### src/rtl/riscv_pkg.sv
// Shared RV32 load/store encodings, LSU FSM states and default sizing.
package riscv_pkg;

    localparam int ADDR_W_DEF = 8;

    localparam logic [2:0] F3_B  = 3'b000;
    localparam logic [2:0] F3_H  = 3'b001;
    localparam logic [2:0] F3_W  = 3'b010;
    localparam logic [2:0] F3_BU = 3'b100;
    localparam logic [2:0] F3_HU = 3'b101;

    typedef enum logic [2:0] {
        IDLE,
        RD,
        RD_WAIT,
        WR,
        RESP
    } lsu_state_t;

    // Illegal encoding or misaligned address for the given access.
    function automatic logic lsu_bad(
        input logic       store,
        input logic [2:0] op,
        input logic [1:0] a
    );
        logic bad;
        bad = 1'b1;
        case (op)
            F3_B:  bad = 1'b0;
            F3_H:  bad = a[0];
            F3_W:  bad = (a != 2'b00);
            F3_BU: bad = store;
            F3_HU: bad = store | a[0];
            default: bad = 1'b1;
        endcase
        return bad;
    endfunction

endpackage

### src/rtl/lsu_lane_fmt.sv
// Byte/half lane extraction for loads and lane merge for sub-word stores.
module lsu_lane_fmt
    import riscv_pkg::*;
(
    input  logic [2:0]  op,
    input  logic [1:0]  addr_lo,
    input  logic [31:0] rdata,
    input  logic [31:0] wdata,
    output logic [31:0] load_data,
    output logic [31:0] merge_data
);

    logic [4:0]  bsh;
    logic [4:0]  hsh;
    logic [7:0]  b;
    logic [15:0] h;

    assign bsh = {addr_lo, 3'b000};
    assign hsh = {addr_lo[1], 4'b0000};
    assign b   = rdata[bsh +: 8];
    assign h   = rdata[hsh +: 16];

    always_comb begin
        load_data = rdata;
        case (op)
            F3_B:  load_data = {{24{b[7]}}, b};
            F3_BU: load_data = {24'h0, b};
            F3_H:  load_data = {{16{h[15]}}, h};
            F3_HU: load_data = {16'h0, h};
            default: load_data = rdata;
        endcase
    end

    always_comb begin
        merge_data = rdata;
        case (op)
            F3_B:    merge_data[bsh +: 8]  = wdata[7:0];
            F3_H:    merge_data[hsh +: 16] = wdata[15:0];
            default: merge_data = wdata;
        endcase
    end

endmodule

### src/rtl/load_store_unit.sv
// RV32 load/store unit: single-port word memory, RMW for SB/SH.
module load_store_unit
    import riscv_pkg::*;
#(
    parameter int ADDR_W = ADDR_W_DEF
) (
    input  logic              clk,
    input  logic              rst,
    input  logic              req_valid,
    output logic              req_ready,
    input  logic              req_store,
    input  logic [2:0]        req_op,
    input  logic [31:0]       req_addr,
    input  logic [31:0]       req_wdata,
    output logic              resp_valid,
    output logic [31:0]       resp_rdata,
    output logic              resp_err,
    output logic [ADDR_W-3:0] mem_addr,
    output logic              mem_ren,
    input  logic [31:0]       mem_rdata,
    output logic              mem_wen,
    output logic [31:0]       mem_wdata
);

    lsu_state_t        state;
    lsu_state_t        next;
    logic [2:0]        op_q;
    logic              store_q;
    logic [ADDR_W-1:0] addr_q;
    logic [31:0]       wdata_q;
    logic [31:0]       rdata_q;
    logic              err_q;
    logic              accept;
    logic              bad;
    logic [31:0]       load_data;
    logic [31:0]       merge_data;
    logic              unused_addr;

    assign unused_addr = ^req_addr[31:ADDR_W];

    assign accept = req_valid & (state == IDLE);
    assign bad    = lsu_bad(req_store, req_op, req_addr[1:0]);

    lsu_lane_fmt u_fmt (
        .op         (op_q),
        .addr_lo    (addr_q[1:0]),
        .rdata      (mem_rdata),
        .wdata      (wdata_q),
        .load_data  (load_data),
        .merge_data (merge_data)
    );

    always_comb begin
        next = state;
        unique case (state)
            IDLE: begin
                if (req_valid) begin
                    if (bad)
                        next = RESP;
                    else if (req_store && req_op == F3_W)
                        next = WR;
                    else
                        next = RD;
                end
            end
            RD:      next = RD_WAIT;
            RD_WAIT: next = store_q ? WR : RESP;
            WR:      next = RESP;
            RESP:    next = IDLE;
            default: next = IDLE;
        endcase
    end

    always_ff @(posedge clk) begin
        if (rst) begin
            state   <= IDLE;
            op_q    <= 3'b000;
            store_q <= 1'b0;
            addr_q  <= '0;
            wdata_q <= 32'h0;
            rdata_q <= 32'h0;
            err_q   <= 1'b0;
        end else begin
            state <= next;
            if (accept) begin
                op_q    <= req_op;
                store_q <= req_store;
                addr_q  <= req_addr[ADDR_W-1:0];
                wdata_q <= req_wdata;
                err_q   <= bad;
                if (bad)
                    rdata_q <= 32'h0;
            end
            // Sub-word stores park the merged word in wdata_q for WR.
            if (state == RD_WAIT) begin
                if (store_q)
                    wdata_q <= merge_data;
                else
                    rdata_q <= load_data;
            end
            if (state == WR)
                rdata_q <= 32'h0;
        end
    end

    assign req_ready  = (state == IDLE);
    assign resp_valid = (state == RESP);
    assign resp_err   = (state == RESP) & err_q;
    assign resp_rdata = rdata_q;
    assign mem_ren    = (state == RD);
    assign mem_wen    = (state == WR);
    assign mem_addr   = addr_q[ADDR_W-1:2];
    assign mem_wdata  = wdata_q;

endmodule

### config.mk
export PLATFORM = ihp-sg13g2
export DESIGN_NAME = load_store_unit
export DESIGN_NICKNAME = d
export VERILOG_FILES = /design/src/rtl/riscv_pkg.sv /design/src/rtl/lsu_lane_fmt.sv /design/src/rtl/load_store_unit.sv
export SDC_FILE = /design/constraint.sdc
export NUM_CORES = 1
export LEC_CHECK = 0
export ABC_AREA = 1
export BUFFER_PORTS_ARGS = -buffer_cell sg13g2_buf_2
export CORE_UTILIZATION = 49
export CTS_CLUSTER_SIZE = 6
export DETAILED_ROUTE_END_ITERATION = 8
export PLACE_DENSITY_LB_ADDON = 0.12
export SYNTH_ARGS = -nofsm -noshare
export SYNTH_HDL_FRONTEND = slang
export SYNTH_HIERARCHICAL = 1
export SYNTH_SLANG_ARGS = --single-unit
### constraint.sdc
create_clock -name clk -period 1.1 [get_ports clk]
set_input_delay 0 -clock clk [delete_from_list [all_inputs] [get_ports clk]]
set_output_delay 0 -clock clk [all_outputs]
set_load 0.01 [all_outputs]
==> results of run 1 <==
## kinds of logic after synthesis
kind of cell	count (synthesis)
AOI/OAI and AO/OA	163
other	1
DFF	80
buffers and inverters	123
and+or+nand+nor	443
## critical path, delay by kind of cell (launching register included)
kind | cells | cell delay (ns)
buffers and inverters | 3 | 0.25
flip-flops | 1 | 0.20
AND/OR/NAND/NOR | 6 | 0.45
AO/OA/AOI/OAI | 2 | 0.16
## layer usage
layer	wire, µm	vias to the layer above
Metal2	14720	2847
Metal3	11730	217
Metal4	1325	4
Metal1	-	3365
Metal5	16	-
## synthesized netlist by cell type, drive strengths merged
master / n / area, µm²
a21oi: 62 / 562.5
a22oi: 8 / 86.79
and2: 1 / 9.072
and3: 2 / 25.40
buf: 54 / 535.2
dfrbpq: 80 / 3919
inv: 69 / 395.5
nand2: 222 / 1626
nand2b: 11 / 99.79
nand3: 67 / 607.8
nand3b: 2 / 25.40
nand4: 2 / 21.77
nor2: 88 / 671.3
nor2b: 45 / 411.9
nor3: 3 / 41.73
o21ai: 93 / 843.7
tiehi: 1 / 7.258
## flip-flops by register name, summed over array words and instances (netlist names)
register,count
addr_q,8
err_q,1
mem_wdata,32
resp_rdata,32
store_q,1
state,3
op_q,3
## final timing paths
kind	start	to	slack [ns]	cells after the start
min reg2reg	resp_rdata[1]	resp_rdata[1]	0.29	2
max reg2reg	op_q[1]	mem_wdata[26]	-0.09	11
min	mem_rdata[13]	resp_rdata[13]	0.04	5
max	op_q[1]	mem_wdata[26]	-0.09	11
## stage by stage
stage | instances | utilization (%) | power (mW) | hold slack [ns]
6_report | 1210 | 74.18 | 9.659 | 0.03891
5_1_grt | 1210 | 74.18 | 10.04 | 0.02560
4_1_cts | 1200 | 72.05 | 9.505 | 0.02357
3_5_place_dp | 1117 | 63.27 | 5.979 | 0.1392
3_3_place_gp | 1117 | 63.27 | 5.962 | 0.1385
2_1_floorplan | 889 | - | 5.273 | 0.09892
## cell usage in the layout (no fill, tap or decap), drive strengths merged
cell         instances
nor3                 3
and3                 2
nor2                88
inv                 69
nor2b               45
nand3b               2
o21ai               93
a22oi                8
nand2              222
nand2b              11
dfrbpq              80
and2                 1
tiehi               80
nand3               67
dlygate4sd3         46
a21oi               62
nand4                2
buf                329
## power by group
part           total, mW  internal [mW]  switching (mW)
combinational       2.05          0.953            1.10
clock               3.34           2.33            1.02
sequential          4.27           4.16           0.106
total               9.66           7.44            2.22
## what timing repair did
action / CTS / global route
setup buffers: 5 / 10
endpoints found under the setup margin: 61 / 65
hold buffers: 46 / 0
pin swaps: 23 / 87
resized for setup: 24 / 60
hold endpoints to repair: 48 / 0
## final cells by class
| type | count | area (µm²) | share of cell area (%) |
|---|---|---|---|
| Multi-Input combinational cell | 606 | 5191 | 35.33 |
| Sequential cell | 80 | 3930 | 26.75 |
| Timing Repair Buffer | 343 | 3716 | 25.29 |
| Clock buffer | 32 | 858.2 | 5.842 |
| Tie cell | 80 | 580.6 | 3.952 |
| Inverter | 69 | 415.5 | 2.828 |
==> impl_metrics.ini, run 1 <==
[placement]
placement.setup.worst_slack_ns = -0.07688
placed_cell_area_um2 = 12530
detailedPlacementHpwl_um = 21390
routabilityCongestion = 0.5234
port-buffer-count = 153

[sta]
finalSetupTns_ns = -2.162
fmax_mhz = 841.9
timing.clock.skew_ns = 0.01218
finish_stage_setup_viols = 55
worstMarginPinSlew_ns = 0.1943
final_max_slew_viol_count = 0
post-route-min-period_ns = 1.188
rsz0062_at_grt = true
postLayoutSetupSlackWorst_ns = -0.08780
period_share_pct = 108.0
maxSlewHeadroom_pct = 92.25
final_number_of_hold_violating_endpoints = 0
drv_fanout = 1

[clocking]
cts_root_buf = buf_8
max-clock-path-buffers = 2
worstSkewPairLatency_ns = 0.30
tritoncts = built
numClockSinks = 80
cts.reportedPaths.clkPinSlew_ns = 0.03
cts_htree_levels = 4
tritoncts.num_buffers = 17

[final_layout]
fin_area_um2 = 14690
nets = 1300
n_fill_cell = 1004
antenna-diode-count = 0
final_layout_size_suffix_gt1_share_pct = 25.21
synthToLayoutAreaGrowth_pct = 48.54

[global_routing]
grt_pass1_vias = 6268
grt_ovf = 0
grt_use_metal4_pct = 0.3756
grt_antenna_before_repair = 0
grt_first_pass_wirelength_um = 41850
global_route.usage.metal2_pct = 30.24
grt-busiest-layer = Metal2
groute.usage.overall_pct = 11.82
grt_use_metal3_pct = 18.05
largest_net_degree_at_the_start_of_global_routing = 17

[synthesis]
synth_comb_area_leader = simple AND/OR/NAND/NOR gates
synthMuxAreaShare_pct = 0
ys_ff_latch = 80
synth_warnings = 4
synth-simple-area-share_pct = 35.79
synthCells = 810
unique_masters_post_synth = 27
synth_compound_area_share_pct = 15.10
synth_xor_area_share_pct = 0
post_synth.cell_area_avg_um2 = 12.21
synth_area_um2 = 9890
ys_seq_area_share_pct = 39.63

[worst_setup_path]
cp_max_fo = 4
worstSetupStartpointType = register
worst_path_largest_cell_delay_ns = 0.20
critPathRequiredTime_ns = 1.27
worst_path_arrival_time_ns = 1.35
timing.critical_path.to_type = register
critical_path.slowest_cell = dfrbpq_2
path_cells = buf_8, nor2_2, nand2_2, nor2_2, buf_2, a21oi_2, nand2_2, inv_2, o21ai_1, nor2_1, nor2_1
worstSetupPathType = register to register

[run]
max_cap_viol_count = 0

[drt]
drc_errors = 0
drtAntennaViolNets = 0
wirelength_um = 27790
detail_route.iter0.violations = 446
wl_per_cell_um = 22.97
num_vias = 6433
dr.pass1.iters = 4
viasPerCell = 5.317

[floorplan]
rows = 37
placeableCoreArea_um2 = 19800
fp.dieArea_um2 = 31350
dieHeight_um = 177.1
die_w_um = 177.1
design.portCount = 178
initial_utilization_pct = 49.94
tap-cell-count = 0

[power]
ir_worst_vdd_v = 0.01310
power_per_cell_area_nw_per_um2 = 657.5
power.static_leakage_nw = 416.9

[run_status]
violated_checks = fanout limit, setup timing
outcome = finished with violations

[hold_path]
hold_path_class = input pin to register
Power figures use the tool's default switching activity.
==> run 2: changes to the inputs <==
ABC_AREA = 0   (was 1)
CORE_UTILIZATION = 48   (was 49)
==> impl_metrics.ini, run 2 <==
[drt]
viasPerCell = 5.789
wl_metal2_um = 13850
dr_wl_metal3_um = 11570
detail_route.iter0.violations = 652
wirelength_um = 27470
dr.pass1.iters = 5
num_vias = 6148
drc_errors = 0
drtAntennaViolNets = 0
dr_wl_metal4_um = 2041
wl_per_cell_um = 25.87

[global_routing]
grt-busiest-layer = Metal2
groute.usage.overall_pct = 11.96
grt_first_pass_wirelength_um = 40030
grt_use_metal3_pct = 18.24
grt_ovf = 0
largest_net_degree_at_the_start_of_global_routing = 17
grt_pass1_vias = 5864
grt_antenna_before_repair = 0
grt_use_metal4_pct = 0.5675
global_route.usage.metal2_pct = 30.38

[worst_setup_path]
worstSetupPathType = register to register
cp_max_fo = 6
critPathRequiredTime_ns = 1.30
worst_r2r_path_depth = 7
worst_path_largest_cell_delay_ns = 0.21
path_cells = nand2b_2, nor3_1, buf_2, a221oi_1, o21ai_1, nand2_1, o21ai_1
worst-path-stages = 7
worst_path_most_repeated_cell = o21ai_1
timing.critical_path.to_type = register
timing.critical_path.buf_inv = 1
critical_path.top_delay_family = simple AND/OR/NAND/NOR gates
worstSetupStartpointType = register
critical_path.slowest_cell = dfrbpq_2
rrSetupSlack_ns = -0.08
worst_path_arrival_time_ns = 1.38

[sta]
timing.clock.skew_ns = 0.003997
period_share_pct = 107.0
postLayoutSetupSlackWorst_ns = -0.07679
final_max_slew_viol_count = 0
maxSlewHeadroom_pct = 91.47
fmax_mhz = 849.8
post-route-min-period_ns = 1.177
worstMarginPinSlew_ns = 0.2140
final_number_of_hold_violating_endpoints = 0
finish_stage_setup_viols = 37
finalSetupTns_ns = -1.223
rsz0062_at_grt = true
drv_fanout = 1

[clocking]
cts_root_buf = buf_4
cts.reportedPaths.clkPinSlew_ns = 0.04
worstSkewPairLatency_ns = 0.33
cts_htree_levels = 4
tritoncts.num_buffers = 17
max-clock-path-buffers = 2
numClockSinks = 80
tritoncts = built

[floorplan]
dieHeight_um = 172.0
design.portCount = 178
initial_utilization_pct = 49.95
die_w_um = 172.0
placeableCoreArea_um2 = 18040
tap-cell-count = 0
fp.dieArea_um2 = 29580
rows = 35

[synthesis]
ys_ff_latch = 80
netlist_top_cells_count = nand2_1, o21ai_1, a21oi_1, dfrbpq_1, inv_1
synthCells = 653
area_share_of_the_largest_cell_type_after_synthesis_pct = 43.51
netlist.top_cell.by_area = dfrbpq_1
synth_warnings = 4
synth_area_um2 = 9008
synth-main-ff-cell = dfrbpq_1
post_synth.cell_area_avg_um2 = 13.80
unique_masters_post_synth = 33
ys_seq_area_share_pct = 43.51
post_synth_main_area_contributors = dfrbpq_1, o21ai_1, nand2_1, a21oi_1, nand3_1

[final_layout]
n_fill_cell = 813
final_common_cell = buf_2
synthToLayoutAreaGrowth_pct = 51.80
layout_common_cells = buf_2, o21ai_1, nand2_1, buf_1, a21oi_1
register_area_um2 = 3932
antenna-diode-count = 0
final_layout_size_suffix_gt1_share_pct = 26.93
multi_input_gate_area_in_the_final_layout_um2 = 4313
nets = 1153

[power]
p_total_mw = 7.830
power.static_leakage_nw = 383.1
ir_worst_vdd_v = 0.007808
power_per_cell_area_nw_per_um2 = 572.6

[run_status]
violated_checks = fanout limit, setup timing
outcome = finished with violations

[placement]
routabilityCongestion = 0.5485
port-buffer-count = 153
detailedPlacementHpwl_um = 20480

[run]
max_cap_viol_count = 0

[hold_path]
whs_path_depth = 5
hold_path_class = input pin to register
run 2: cell count changes after synthesis, moves of 4 or more:
cell / change
a21oi_1: +22
a221oi_1: +9
a22oi_1: +18
mux2_1: +12
nand2_1: -106
nand2b_1: -8
nand3_1: -26
nor2_1: -69
nor2_2: -8
nor2b_1: -39
nor4_1: +5
o21ai_1: +19
or2_1: +4
run 2: logic make-up (layout without fill, tap and decap cells):
| family | Yosys count | in the layout | share of synthesized area (%) |
|---|---|---|---|
| AND/OR/NAND/NOR | 207 | 207 | 19.52 |
| AO/OA/AOI/OAI | 232 | 232 | 24.48 |
| multiplexers | 12 | 12 | 2.417 |
| flip-flops | 80 | 80 | 43.51 |
| other | 1 | 80 | 0.08057 |
| buffers and inverters | 121 | 451 | 9.991 |
run 2: repair_timing:
item | 4_1_cts | 5_1_grt
endpoints found under the hold margin | 67 | 0
pin swaps | 11 | 44
gates cloned | 0 | 0
setup endpoints to repair | 65 | 78
gates resized for setup | 23 | 63
setup buffers | 11 | 24
hold buffers | 63 | 0
run 2: final timing paths:
kind / from / end
setup reg to reg: op_q[0] / resp_rdata[3]
hold / removal: mem_rdata[14] / resp_rdata[14]
hold reg to reg: resp_rdata[1] / resp_rdata[1]
setup / recovery: op_q[0] / resp_rdata[3]
run 2: layer usage:
layer | vias to the layer above | part of all wire (%)
Metal1 | 3022 | -
Metal2 | 2773 | 50
Metal3 | 347 | 42
Metal4 | 6 | 7.4
Metal5 | - | 0.051
run 2: worst register-to-register path, delay by kind of cell, from the launching register on:
kind / cells / stage delay [ns]
AO/OA/AOI/OAI: 3 / 0.23
flip-flops: 1 / 0.21
AND/OR/NAND/NOR: 3 / 0.45
buffers and inverters: 1 / 0.16
run 2: where the power goes:
group	internal [mW]	switching, mW	total [mW]
Clock	1.24	0.821	2.06
Sequential	4.11	0.102	4.21
Combinational	0.766	0.792	1.56
Total	6.11	1.72	7.83
run 2: through the flow:
step	cell area, µm²	utilization [%]	worst slack, ns	hold WS, ns	cells
after detailed placement	11460	63.52	-0.06193	0.1349	936
after floorplan	9600	-	-0.02424	0.1015	732
after global routing	13680	75.82	-0.1681	0.01138	1062
final	13680	75.82	-0.07679	0.01180	1062
after CTS	13170	73.05	-0.01690	0.0007084	1041
after global placement	11460	63.52	-0.02646	0.1253	936
run 2: final cells by class:
type                    count  share of cell area [%]
inverters                  68                   2.733
repair buffers            352                   29.12
flip-flops and latches     80                   28.75
tie cells                  80                   4.246
clock buffers              31                   3.609
multi-input cells         451                   31.54
